<file path="src/rtl/mac_seq_pkg.sv">
// +------------------------------------------------------------------+
// | mac_seq_pkg : shared types and constants for the MAC sequencer   |
// | Revision    : 1.0                                                |
// +------------------------------------------------------------------+
`default_nettype none

package mac_seq_pkg;

  localparam int N_REQ         = 2;
  localparam int DEFAULT_LEN_W = 3;

  typedef enum logic [2:0] {
    IDLE  = 3'd0,
    CLEAR = 3'd1,
    RUN   = 3'd2,
    DRAIN = 3'd3,
    RESP  = 3'd4
  } state_t;

endpackage

`default_nettype wire

</file>
<file path="src/rtl/rr_arbiter2.sv">
// +------------------------------------------------------------------+
// | rr_arbiter2 : two-way round-robin arbiter, one-hot grant         |
// | Revision    : 1.0                                                |
// +------------------------------------------------------------------+
`default_nettype none

module rr_arbiter2 (
  input  logic [1:0] req,
  input  logic       last,
  output logic [1:0] gnt
);

  // On a tie the requester that was not served last wins.
  always_comb begin
    gnt = req;
    if (req == 2'b11) begin
      gnt = last ? 2'b01 : 2'b10;
    end
  end

endmodule

`default_nettype wire

</file>
<file path="src/rtl/mac_sequencer.sv">
// +------------------------------------------------------------------+
// | mac_sequencer : arbitrates two requesters and streams operand    |
// |                 pairs into an external MAC, returns dot product  |
// | Revision      : 1.0                                              |
// +------------------------------------------------------------------+
`default_nettype none

module mac_sequencer
  import mac_seq_pkg::*;
#(
  parameter int LEN_W = DEFAULT_LEN_W
) (
  input  logic                   clk,
  input  logic                   reset,
  input  logic [N_REQ-1:0]       req,
  input  logic [N_REQ*LEN_W-1:0] len,
  input  logic [N_REQ-1:0]       op_valid,
  input  logic [2*N_REQ-1:0]     op_a,
  input  logic [2*N_REQ-1:0]     op_b,
  output logic [N_REQ-1:0]       op_ready,
  output logic [N_REQ-1:0]       grant,
  output logic [1:0]             mac_a,
  output logic [1:0]             mac_b,
  output logic                   mac_en,
  output logic                   mac_clr,
  input  logic [7:0]             mac_out,
  output logic                   rsp_valid,
  input  logic                   rsp_ready,
  output logic                   rsp_id,
  output logic [7:0]             rsp_data
);

  state_t           r_state;
  logic             r_id;
  logic             r_last;
  logic             r_drain;
  logic [LEN_W-1:0] r_len;
  logic [LEN_W-1:0] r_cnt;

  logic [1:0]       w_gnt;
  logic [LEN_W-1:0] w_len_sel;
  logic [1:0]       w_a;
  logic [1:0]       w_b;
  logic             w_accept;

  rr_arbiter2 u_arb (
    .req  (req),
    .last (r_last),
    .gnt  (w_gnt)
  );

  assign w_len_sel = w_gnt[1] ? len[2*LEN_W-1:LEN_W] : len[LEN_W-1:0];
  assign w_a       = r_id ? op_a[3:2] : op_a[1:0];
  assign w_b       = r_id ? op_b[3:2] : op_b[1:0];
  assign w_accept  = op_valid[r_id] & op_ready[r_id];

  always_ff @(posedge clk or posedge reset) begin
    if (reset) begin
      r_state   <= IDLE;
      r_id      <= 1'b0;
      r_last    <= 1'b1;
      r_drain   <= 1'b0;
      r_len     <= '0;
      r_cnt     <= '0;
      grant     <= '0;
      op_ready  <= '0;
      mac_a     <= '0;
      mac_b     <= '0;
      mac_en    <= 1'b0;
      mac_clr   <= 1'b0;
      rsp_valid <= 1'b0;
      rsp_id    <= 1'b0;
      rsp_data  <= '0;
    end else begin
      mac_en  <= 1'b0;
      mac_clr <= 1'b0;
      case (r_state)
        IDLE: begin
          if (|req) begin
            r_id    <= w_gnt[1];
            r_len   <= w_len_sel;
            grant   <= w_gnt;
            mac_clr <= 1'b1;
            r_state <= CLEAR;
          end
        end
        CLEAR: begin
          r_cnt    <= r_len;
          op_ready <= grant;
          r_state  <= RUN;
        end
        RUN: begin
          if (w_accept) begin
            mac_a  <= w_a;
            mac_b  <= w_b;
            mac_en <= 1'b1;
            if (r_cnt == '0) begin
              op_ready <= '0;
              r_drain  <= 1'b0;
              r_state  <= DRAIN;
            end else begin
              r_cnt <= r_cnt - 1'b1;
            end
          end
        end
        // Two cycles let the final mac_en land in the accumulator before capture.
        DRAIN: begin
          if (r_drain) begin
            rsp_data  <= mac_out;
            rsp_id    <= r_id;
            rsp_valid <= 1'b1;
            r_state   <= RESP;
          end else begin
            r_drain <= 1'b1;
          end
        end
        RESP: begin
          if (rsp_ready) begin
            r_last    <= r_id;
            grant     <= '0;
            rsp_valid <= 1'b0;
            r_state   <= IDLE;
          end
        end
        default: begin
          grant     <= '0;
          op_ready  <= '0;
          rsp_valid <= 1'b0;
          r_state   <= IDLE;
        end
      endcase
    end
  end

endmodule

`default_nettype wire

</file>
<file path="config.mk">
export PLATFORM = asap7
export DESIGN_NAME = mac_sequencer
export DESIGN_NICKNAME = d
export VERILOG_FILES = /design/src/rtl/mac_seq_pkg.sv /design/src/rtl/rr_arbiter2.sv /design/src/rtl/mac_sequencer.sv
export SDC_FILE = /design/constraint.sdc
export NUM_CORES = 1
export LEC_CHECK = 0
export ABC_AREA = 0
export BUFFER_PORTS_ARGS = -buffer_cell BUFx3_ASAP7_75t_R
export CAP_MARGIN = 20
export CORE_MARGIN = 2.5
export CORE_UTILIZATION = 25
export CORNER = TC
export CTS_CLUSTER_DIAMETER = 25
export DETAILED_ROUTE_END_ITERATION = 12
export PLACE_DENSITY = 0.53
export RECOVER_POWER = 100
export SLEW_MARGIN = 20
export SYNTH_ARGS = -nofsm -noshare
export SYNTH_HDL_FRONTEND = slang
export SYNTH_SLANG_ARGS = --single-unit
</file>
<file path="constraint.sdc">
# times in ps, capacitances in fF
create_clock -name clk -period 305 [get_ports clk]
set_input_delay 30.5 -clock clk [delete_from_list [all_inputs] [get_ports clk]]
set_output_delay 30.5 -clock clk [all_outputs]
set_load 5 [all_outputs]
</file>
==> report_table.html, run 1 <==
<table>
<tr><th>Metric</th><th>Value</th></tr>
<tr><th colspan="2">Status</th></tr>
<tr><td>Run status</td><td>finished, final reports clean</td></tr>
<tr><th colspan="2">Flow run</th></tr>
<tr><td>Total of max-cap violations</td><td>0</td></tr>
<tr><th colspan="2">Die</th></tr>
<tr><td>Initial core utilization</td><td>0.257</td></tr>
<tr><td>Number of core rows</td><td>37</td></tr>
<tr><td>Core area</td><td>~100 um^2</td></tr>
<tr><td>Die area</td><td>232 um^2</td></tr>
<tr><td>DIE HEIGHT</td><td>15.2 um</td></tr>
<tr><td>Number of placed I/O pins</td><td>49</td></tr>
<tr><td>Horizontal die dimension</td><td>15.2 um</td></tr>
<tr><th colspan="2">STA</th></tr>
<tr><td>Clock skew</td><td>5.61 ps</td></tr>
<tr><td>Unrepaired setup endpoints after global routing</td><td>false</td></tr>
<tr><td>Final Slew Violations</td><td>0</td></tr>
<tr><td>Final Hold Viols</td><td>0</td></tr>
<tr><td>Final min period</td><td>approximately 260 ps</td></tr>
<tr><td>Post-route clock period utilization</td><td>0.853</td></tr>
<tr><td>Max Clock Freq</td><td>3840 MHz</td></tr>
<tr><td>Relative slew slack</td><td>0.710</td></tr>
<tr><td>Setup TNS</td><td>0 ps</td></tr>
<tr><td>Transition time of the tightest slew-check pin</td><td>92.8 ps</td></tr>
<tr><td>Number of setup violations in the final report</td><td>0</td></tr>
<tr><th colspan="2">Layout</th></tr>
<tr><td>Area Growth Syn to Fin</td><td>29.1%</td></tr>
<tr><td>Final core utilization</td><td>0.332</td></tr>
<tr><td>Antenna diode instance count</td><td>0</td></tr>
<tr><td>Number of nets at the end of the flow</td><td>301</td></tr>
<tr><td>Number of inserted filler cells in the final layout</td><td>530</td></tr>
<tr><td>Fraction of layout instances using a drive strength above 1</td><td>0.379</td></tr>
<tr><td>Non-filler instance count after layout</td><td>around 350</td></tr>
<tr><td>Final cell area excluding filler cells</td><td>roughly 34 um^2</td></tr>
<tr><th colspan="2">Clocking</th></tr>
<tr><td>TritonCTS clock tree</td><td>done</td></tr>
<tr><td>Number of buffers inserted during clock tree synthesis</td><td>5</td></tr>
<tr><td>Clock sinks</td><td>32</td></tr>
<tr><td>Longest Clk Path Bufs</td><td>2</td></tr>
<tr><td>Root Buffer Master</td><td>BUFx2</td></tr>
<tr><td>Post-CTS clock slew at the launch and capture registers of the worst setup and hold paths</td><td>slightly above 30 ps</td></tr>
<tr><td>Number of gates resized after CTS</td><td>0</td></tr>
<tr><td>Max H-tree Level</td><td>2</td></tr>
<tr><td>Insertion delay to the later sink of the worst-skew pair</td><td>51 ps</td></tr>
<tr><td>Number of buffers added for setup after CTS</td><td>0</td></tr>
<tr><th colspan="2">Yosys</th></tr>
<tr><td>Syn avg cell area</td><td>0.143 um^2</td></tr>
<tr><td>Sequential element share of the synthesized area</td><td>0.465</td></tr>
<tr><td>Cell count after synthesis</td><td>183</td></tr>
<tr><td>Register bit count reported by yosys</td><td>32</td></tr>
<tr><td>YS warnings</td><td>1</td></tr>
<tr><td>Post-synthesis instance area</td><td>between 20 and 30 um^2</td></tr>
<tr><td>Distinct cell type count after synthesis</td><td>31</td></tr>
<tr><th colspan="2">Drt</th></tr>
<tr><td>DRT Pass-1 Iters</td><td>2</td></tr>
<tr><td>Via count</td><td>~1900</td></tr>
<tr><td>1st-iter DRT viols</td><td>61</td></tr>
<tr><td>Count of antenna-violating nets left after detailed routing</td><td>0</td></tr>
<tr><td>Routed wire length per instance</td><td>1.75 um</td></tr>
<tr><td>Residual DRC</td><td>0</td></tr>
<tr><td>Routed via count divided by cell count</td><td>5.57</td></tr>
<tr><td>Post-detailed-routing wire length</td><td>605 um</td></tr>
<tr><th colspan="2">Pwr</th></tr>
<tr><td>Worst IR Drop VDD</td><td>4.33 mV</td></tr>
<tr><td>Power per unit of standard cell area</td><td>23500 nW/um^2</td></tr>
<tr><td>Leakage</td><td>0.0210 uW</td></tr>
<tr><th colspan="2">GRT</th></tr>
<tr><td>Total Routing Usage GR</td><td>0.0319</td></tr>
<tr><td>Maximum number of pins on one net before global-route repair</td><td>20</td></tr>
<tr><td>First-pass GRT wire length</td><td>930 um</td></tr>
<tr><td>Total gr overflow</td><td>0</td></tr>
<tr><td>Number of global-route vias before repair</td><td>1760</td></tr>
<tr><th colspan="2">Placement</th></tr>
<tr><td>Post-place instance area</td><td>32.8 um^2</td></tr>
<tr><td>Total placed cells including tap cells</td><td>330</td></tr>
<tr><td>Weighted congestion reported at the end of routability-driven placement</td><td>0.529</td></tr>
<tr><td>HPWL reported at the end of detailed placement</td><td>a little under 500 um</td></tr>
<tr><td>Port bufs</td><td>48</td></tr>
<tr><th colspan="2">Worst setup path</th></tr>
<tr><td>Peak fanout along the critical path</td><td>10</td></tr>
<tr><td>Startpoint-to-endpoint class of the critical path</td><td>register to register</td></tr>
<tr><td>Sort of element at the end of the critical path</td><td>register</td></tr>
<tr><td>Nature of the critical path startpoint</td><td>register</td></tr>
<tr><td>Arr. time, crit path</td><td>292 ps</td></tr>
<tr><td>Crit path required time</td><td>337 ps</td></tr>
<tr><th colspan="2">Hold path</th></tr>
<tr><td>Worst min-delay path class</td><td>input pin to register</td></tr>
</table>
-- cells by family after synthesis --
group,count (synthesis),share of synthesized area
compound gates,63,0.266
buf+inv,44,0.114
flops,32,0.465
other cells,1,0.00168
simple gates,43,0.153
-- cells in the mapped netlist --
cell,n,area [um^2]
NAND2x2,1,0.146
INVx4,1,0.0875
AO22x1,2,0.262
NAND3x1,1,0.160
AND5x1,2,0.233
OR2x2,1,0.0875
AND2x2,6,0.525
OR4x1,2,0.204
AOI21x1,2,0.233
OA21x2,20,2.04
NOR2x1,3,0.262
INVx1,31,1.36
DFFASRHQNx1,32,12.1
BUFx6f,3,0.437
NAND2x1,16,1.40
AND4x1,1,0.102
OAI21x1,6,0.700
OA211x2,3,0.350
AND3x1,6,0.525
OA22x2,2,0.292
AO21x1,16,1.40
AO32x1,5,0.583
BUFx3,4,0.350
AOI211x1,4,0.700
BUFx12f,2,0.525
INVx3,1,0.0729
OR3x1,4,0.350
AO21x2,1,0.102
AO221x1,2,0.292
TIEHIx1,1,0.0437
BUFx2,2,0.146
-- state kept, by name, indices dropped and copies added, names as in the netlist --
| register | cells |
|---|---|
| grant | 2 |
| mac_a | 2 |
| mac_b | 2 |
| mac_clr | 1 |
| mac_en | 1 |
| op_ready | 2 |
| r_cnt | 3 |
| r_drain | 1 |
| r_id | 1 |
| r_last | 1 |
| r_len | 3 |
| r_state | 3 |
| rsp_data | 8 |
| rsp_id | 1 |
| rsp_valid | 1 |
-- path summary, 6_finish.rpt --
check	startpoint	endpoint	slack, ps	cells past startpoint
hold / removal	rsp_ready	r_state[2]	2	3
max in group asynchronous	reset	r_drain	210	4
hold reg to reg	r_drain	r_drain	65	1
setup reg to reg	op_ready[1]	r_state[0]	45	4
min in group asynchronous	reset	r_cnt[2]	10	3
setup / recovery	op_ready[1]	r_state[0]	45	4
-- power by group --
group	internal [uW]	switching (uW)	total, uW	leakage [uW]
Combinational	201	237	438	0.0146
Clock	33.6	40.1	73.7	0.000716
Sequential	215	63.9	279	0.00570
Total	450	341	791	0.0210
-- per-stage QoR --
stage | worst slack, ps | total power [uW] | hold slack, ps
floorplan | 81.9 | 670 | 41.2
CTS | 48.3 | 819 | 0.535
global route | 36.0 | 826 | 0.922
global placement | 54.6 | 740 | 52.4
detailed placement | 51.4 | 743 | 52.9
finish | 44.7 | 791 | 2.30
-- worst max-delay path: stages (launching register included) --
cell         delay (ps)
DFFASRHQNx1          82
NOR2x1               17
AO32x1               62
AO21x1               44
AO32x1               33
-- cells in the final DEF, fill, tap and decap left out, drive strengths merged, types with 2 or more instances in the layout --
| master | instances |
|---|---|
| BUF | 69 |
| INV | 33 |
| DFFASRHQN | 32 |
| TIEHI | 32 |
| OA21 | 20 |
| AO21 | 17 |
| NAND2 | 17 |
| AND3 | 6 |
| OAI21 | 6 |
| AND2 | 6 |
| AO32 | 5 |
| OR3 | 4 |
| AOI211 | 4 |
| OA211 | 3 |
| NOR2 | 3 |
| AND5 | 2 |
| AO22 | 2 |
| AOI21 | 2 |
| AO221 | 2 |
| OA22 | 2 |
| OR4 | 2 |
-- layout make-up --
class	count	area [um^2]	area share
Multi-Input combinational cell	106	10.9	0.323
Tap cell	74	2.16	0.0641
Sequential cell	32	12.1	0.360
Tie cell	32	1.40	0.0416
Inverter	33	1.52	0.0450
Clock buffer	7	0.642	0.0190
Timing Repair Buffer	62	4.96	0.147
-- layer usage --
| layer | wire length (um) | share of wire | vias to the layer above | global-route usage |
|---|---|---|---|---|
| M7 | 0 | 0 | - | 0 |
| M6 | 0 | 0 | 0 | 0 |
| M5 | 38 | 0.063 | 0 | 0.0142 |
| M4 | 64 | 0.11 | 32 | 0.0205 |
| M3 | 272 | 0.45 | 88 | 0.0574 |
| M2 | 230 | 0.38 | 1047 | 0.0652 |
| M1 | - | - | 759 | - |
-- timing repair --
action                     CTS  global route
hold endpoints to repair    15             0
setup endpoints to repair    0             0
hold buffers                 9             0
Power figures use the tool's default switching activity.
==> inputs of run 2 (changes only) <==
--- a/config.mk
+++ b/config.mk
@@ -8,11 +8,13 @@
 export ABC_AREA = 0
 export BUFFER_PORTS_ARGS = -buffer_cell BUFx3_ASAP7_75t_R
 export CAP_MARGIN = 20
+export CORE_ASPECT_RATIO = 0.5
 export CORE_MARGIN = 2.5
 export CORE_UTILIZATION = 25
 export CORNER = TC
 export CTS_CLUSTER_DIAMETER = 25
 export DETAILED_ROUTE_END_ITERATION = 12
+export HOLD_SLACK_MARGIN = 8.0
 export PLACE_DENSITY = 0.53
 export RECOVER_POWER = 100
 export SLEW_MARGIN = 20
==> run 2 against run 1 <==
Effect of this change:
- clock power increased by 15%
- flip-flop and latch count unchanged
- highest routed layer unchanged
- clock skew decreased by 2.3 ps
- sequential power about the same
- critical endpoint is now mac_b[1]
- largest power group unchanged
- critical path type unchanged
- clock-buffer cell count decreased by 2
==> report_table.html, run 2 (synthesis results as in run 1) <==
<table>
<tr><th>Metric</th><th>Value</th></tr>
<tr><th colspan="2">Status</th></tr>
<tr><td>Run status</td><td>finished, final reports clean</td></tr>
<tr><th colspan="2">Hold path</th></tr>
<tr><td>Worst min-delay path class</td><td>input pin to register</td></tr>
<tr><td>Min-delay src</td><td>mac_out[0]</td></tr>
<tr><th colspan="2">Clocking</th></tr>
<tr><td>Number of buffers added for setup after CTS</td><td>0 (unchanged)</td></tr>
<tr><td>Number of gates resized after CTS</td><td>0 (unchanged)</td></tr>
<tr><td>CTS hold repair buffers</td><td>11 (+2)</td></tr>
<tr><td>Insertion delay to the later sink of the worst-skew pair</td><td>55 ps (+4 ps)</td></tr>
<tr><td>Clock sinks</td><td>32 (unchanged)</td></tr>
<tr><td>Max H-tree Level</td><td>2 (unchanged)</td></tr>
<tr><td>Longest Clk Path Bufs</td><td>2 (unchanged)</td></tr>
<tr><td>Number of buffers inserted during clock tree synthesis</td><td>5 (unchanged)</td></tr>
<tr><td>Root Buffer Master</td><td>BUFx4</td></tr>
<tr><td>Post-CTS clock slew at the launch and capture registers of the worst setup and hold paths</td><td>24 ps (-7 ps)</td></tr>
<tr><td>TritonCTS clock tree</td><td>done</td></tr>
<tr><th colspan="2">Die</th></tr>
<tr><td>DIE HEIGHT</td><td>12.2 um (-20%)</td></tr>
<tr><td>Core area</td><td>101 um^2 (-0.57%)</td></tr>
<tr><td>Initial core utilization</td><td>0.259 (+0.00149)</td></tr>
<tr><td>Number of core rows</td><td>26 (-30%)</td></tr>
<tr><td>Horizontal die dimension</td><td>19.4 um (+28%)</td></tr>
<tr><td>Die area</td><td>238 um^2 (+2.7%)</td></tr>
<tr><td>Number of placed I/O pins</td><td>49 (unchanged)</td></tr>
<tr><th colspan="2">Flow run</th></tr>
<tr><td>Total of max-cap violations</td><td>0 (unchanged)</td></tr>
<tr><th colspan="2">Drt</th></tr>
<tr><td>WL M3</td><td>283 um (+4.0%)</td></tr>
<tr><td>1st-iter DRT viols</td><td>67 (+9.8%)</td></tr>
<tr><td>Via count</td><td>1990 (+3.3%)</td></tr>
<tr><td>Routed via count divided by cell count</td><td>6.03 (+8.3%)</td></tr>
<tr><td>Count of antenna-violating nets left after detailed routing</td><td>0 (unchanged)</td></tr>
<tr><td>Residual DRC</td><td>0 (unchanged)</td></tr>
<tr><td>Post-detailed-routing wire length</td><td>599 um (-0.99%)</td></tr>
<tr><td>Routed wire length per instance</td><td>1.82 um (+3.8%)</td></tr>
<tr><td>Routed length on M4</td><td>32 um (-50%)</td></tr>
<tr><td>Wire length on M2</td><td>215 um (-6.5%)</td></tr>
<tr><td>DRT Pass-1 Iters</td><td>4 (+2)</td></tr>
<tr><th colspan="2">Pwr</th></tr>
<tr><td>Worst IR Drop VDD</td><td>3.90 mV (-9.9%)</td></tr>
<tr><td>Leakage</td><td>0.0214 uW (+2.0%)</td></tr>
<tr><td>Power per unit of standard cell area</td><td>23900 nW/um^2 (+1.6%)</td></tr>
<tr><th colspan="2">STA</th></tr>
<tr><td>Unrepaired setup endpoints after global routing</td><td>false</td></tr>
<tr><td>Max Clock Freq</td><td>3780 MHz (-1.6%)</td></tr>
<tr><td>Final min period</td><td>265 ps (+4.35 ps)</td></tr>
<tr><td>Post-route clock period utilization</td><td>0.868 (+0.0143)</td></tr>
<tr><td>Final Hold Viols</td><td>0 (unchanged)</td></tr>
<tr><td>Clock skew</td><td>3.28 ps (-2.33 ps)</td></tr>
<tr><td>Transition time of the tightest slew-check pin</td><td>152 ps (+59.6 ps)</td></tr>
<tr><td>Final Slew Violations</td><td>0 (unchanged)</td></tr>
<tr><td>Number of setup violations in the final report</td><td>0 (unchanged)</td></tr>
<tr><td>Relative slew slack</td><td>0.524 (-0.186)</td></tr>
<tr><td>Setup TNS</td><td>0 ps (unchanged)</td></tr>
<tr><th colspan="2">GRT</th></tr>
<tr><td>Number of global-route vias before repair</td><td>1948 (+11%)</td></tr>
<tr><td>Total Routing Usage GR</td><td>0.0312 (-0.000699)</td></tr>
<tr><td>Total gr overflow</td><td>0 (unchanged)</td></tr>
<tr><td>Maximum number of pins on one net before global-route repair</td><td>20 (unchanged)</td></tr>
<tr><td>First-pass GRT wire length</td><td>966 um (+3.9%)</td></tr>
<tr><th colspan="2">Placement</th></tr>
<tr><td>Weighted congestion reported at the end of routability-driven placement</td><td>0.529 (about the same)</td></tr>
<tr><td>Port bufs</td><td>48 (unchanged)</td></tr>
<tr><td>HPWL reported at the end of detailed placement</td><td>488 um (about the same)</td></tr>
<tr><td>Post-place instance area</td><td>32.0 um^2 (-2.5%)</td></tr>
<tr><th colspan="2">Layout</th></tr>
<tr><td>Fraction of layout instances using a drive strength above 1</td><td>0.388 (+0.00981)</td></tr>
<tr><td>Commonest non-fill, non-tap cell in the layout</td><td>BUFx2</td></tr>
<tr><td>Final cell area excluding filler cells</td><td>33.5 um^2 (-0.56%)</td></tr>
<tr><td>Number of nets at the end of the flow</td><td>306 (+1.7%)</td></tr>
<tr><td>Area Growth Syn to Fin</td><td>28.3%</td></tr>
<tr><td>Most used cells in the layout excluding fill and tap cells</td><td>BUFx2 (39), INVx1 (32), DFFASRHQNx1 (32), TIEHIx1 (32), BUFx3 (28)</td></tr>
<tr><td>Max FFs per register</td><td>8 (unchanged)</td></tr>
<tr><td>Largest register by flop count</td><td>rsp_data</td></tr>
<tr><td>Antenna diode instance count</td><td>0 (unchanged)</td></tr>
<tr><td>Final core utilization</td><td>0.332 (about the same)</td></tr>
<tr><th colspan="2">Worst setup path</th></tr>
<tr><td>Startpoint of the most critical setup path</td><td>r_state[1]</td></tr>
<tr><td>Setup slack of the worst register-to-register path</td><td>40 ps (-4 ps)</td></tr>
<tr><td>Cell class contributing the biggest share of worst-path delay</td><td>simple AND/OR/NAND/NOR gates</td></tr>
<tr><td>Worst reg2reg path startpoint</td><td>r_state[1]</td></tr>
<tr><td>Peak fanout along the critical path</td><td>10 (unchanged)</td></tr>
<tr><td>Crit path required time</td><td>344 ps (+7 ps)</td></tr>
<tr><td>Arr. time, crit path</td><td>304 ps (+12 ps)</td></tr>
<tr><td>Worst stage delay on the critical path</td><td>61 ps (-21 ps)</td></tr>
<tr><td>Startpoint-to-endpoint class of the critical path</td><td>register to register</td></tr>
<tr><td>Sort of element at the end of the critical path</td><td>register</td></tr>
<tr><td>Bufs and invs on worst path</td><td>2 (+2)</td></tr>
<tr><td>Critical Path, Cell by Cell</td><td>BUFx2, INVx1, AND3x1, NAND2x1, OA21x2</td></tr>
<tr><td>Nature of the critical path startpoint</td><td>register</td></tr>
<tr><td>Worst-path cell with the longest stage delay</td><td>DFFASRHQNx1</td></tr>
</table>
## run 2: area by class of cell
type / instances / area, um^2
fill: 515 / 67.3
sequential: 32 / 12.1
multi-input combinational: 106 / 10.9
timing repair buffer: 67 / 5.29
tap: 52 / 1.52
inverter: 33 / 1.49
tie: 32 / 1.40
clock buffer: 5 / 0.510
clock inverter: 3 / 0.277
## run 2: worst paths after layout
| path | end | cells after the start |
|---|---|---|
| worst max-delay path | mac_b[1] | 5 |
| worst min-delay path | rsp_data[0] | 3 |
| worst max register to register | mac_b[1] | 5 |
| worst min register to register | r_drain | 1 |
| max in group asynchronous | rsp_valid | 4 |
| min in group asynchronous | mac_en | 3 |
## run 2: layer usage
layer  share of wire  vias to the layer above  track usage
M1                 -                      770            -
M7                 0                        -            0
M4             0.053                       48      0.00903
M3              0.47                      120       0.0598
M2              0.36                     1052       0.0608
M6                 0                        0            0
M5              0.11                        0       0.0235
## run 2: power breakdown
group,internal (uW),switching (uW),leakage [uW]
combinational,199,235,0.0148
sequential,216,65.0,0.00570
clock,34.8,49.7,0.000929
total,449,350,0.0214
## run 2: worst register-to-register path, stage delays in order (launching register included)
cell and delay (ps):
DFFASRHQNx1 61, BUFx2 36, INVx1 30, AND3x1 48
NAND2x1 42, OA21x2 31
## run 2: per-stage QoR
step / hold WS, ps / setup slack [ps] / total power (uW) / std cells
final: 10.7 / 40.4 / 799 / 330
after CTS: 9.29 / 47.7 / 827 / 325
after global routing: 7.73 / 27.9 / 834 / 330
after floorplan: 41.2 / 81.9 / 670 / 214
after detailed placement: 56.7 / 51.1 / 740 / 306
after global placement: 56.5 / 56.5 / 737 / 306
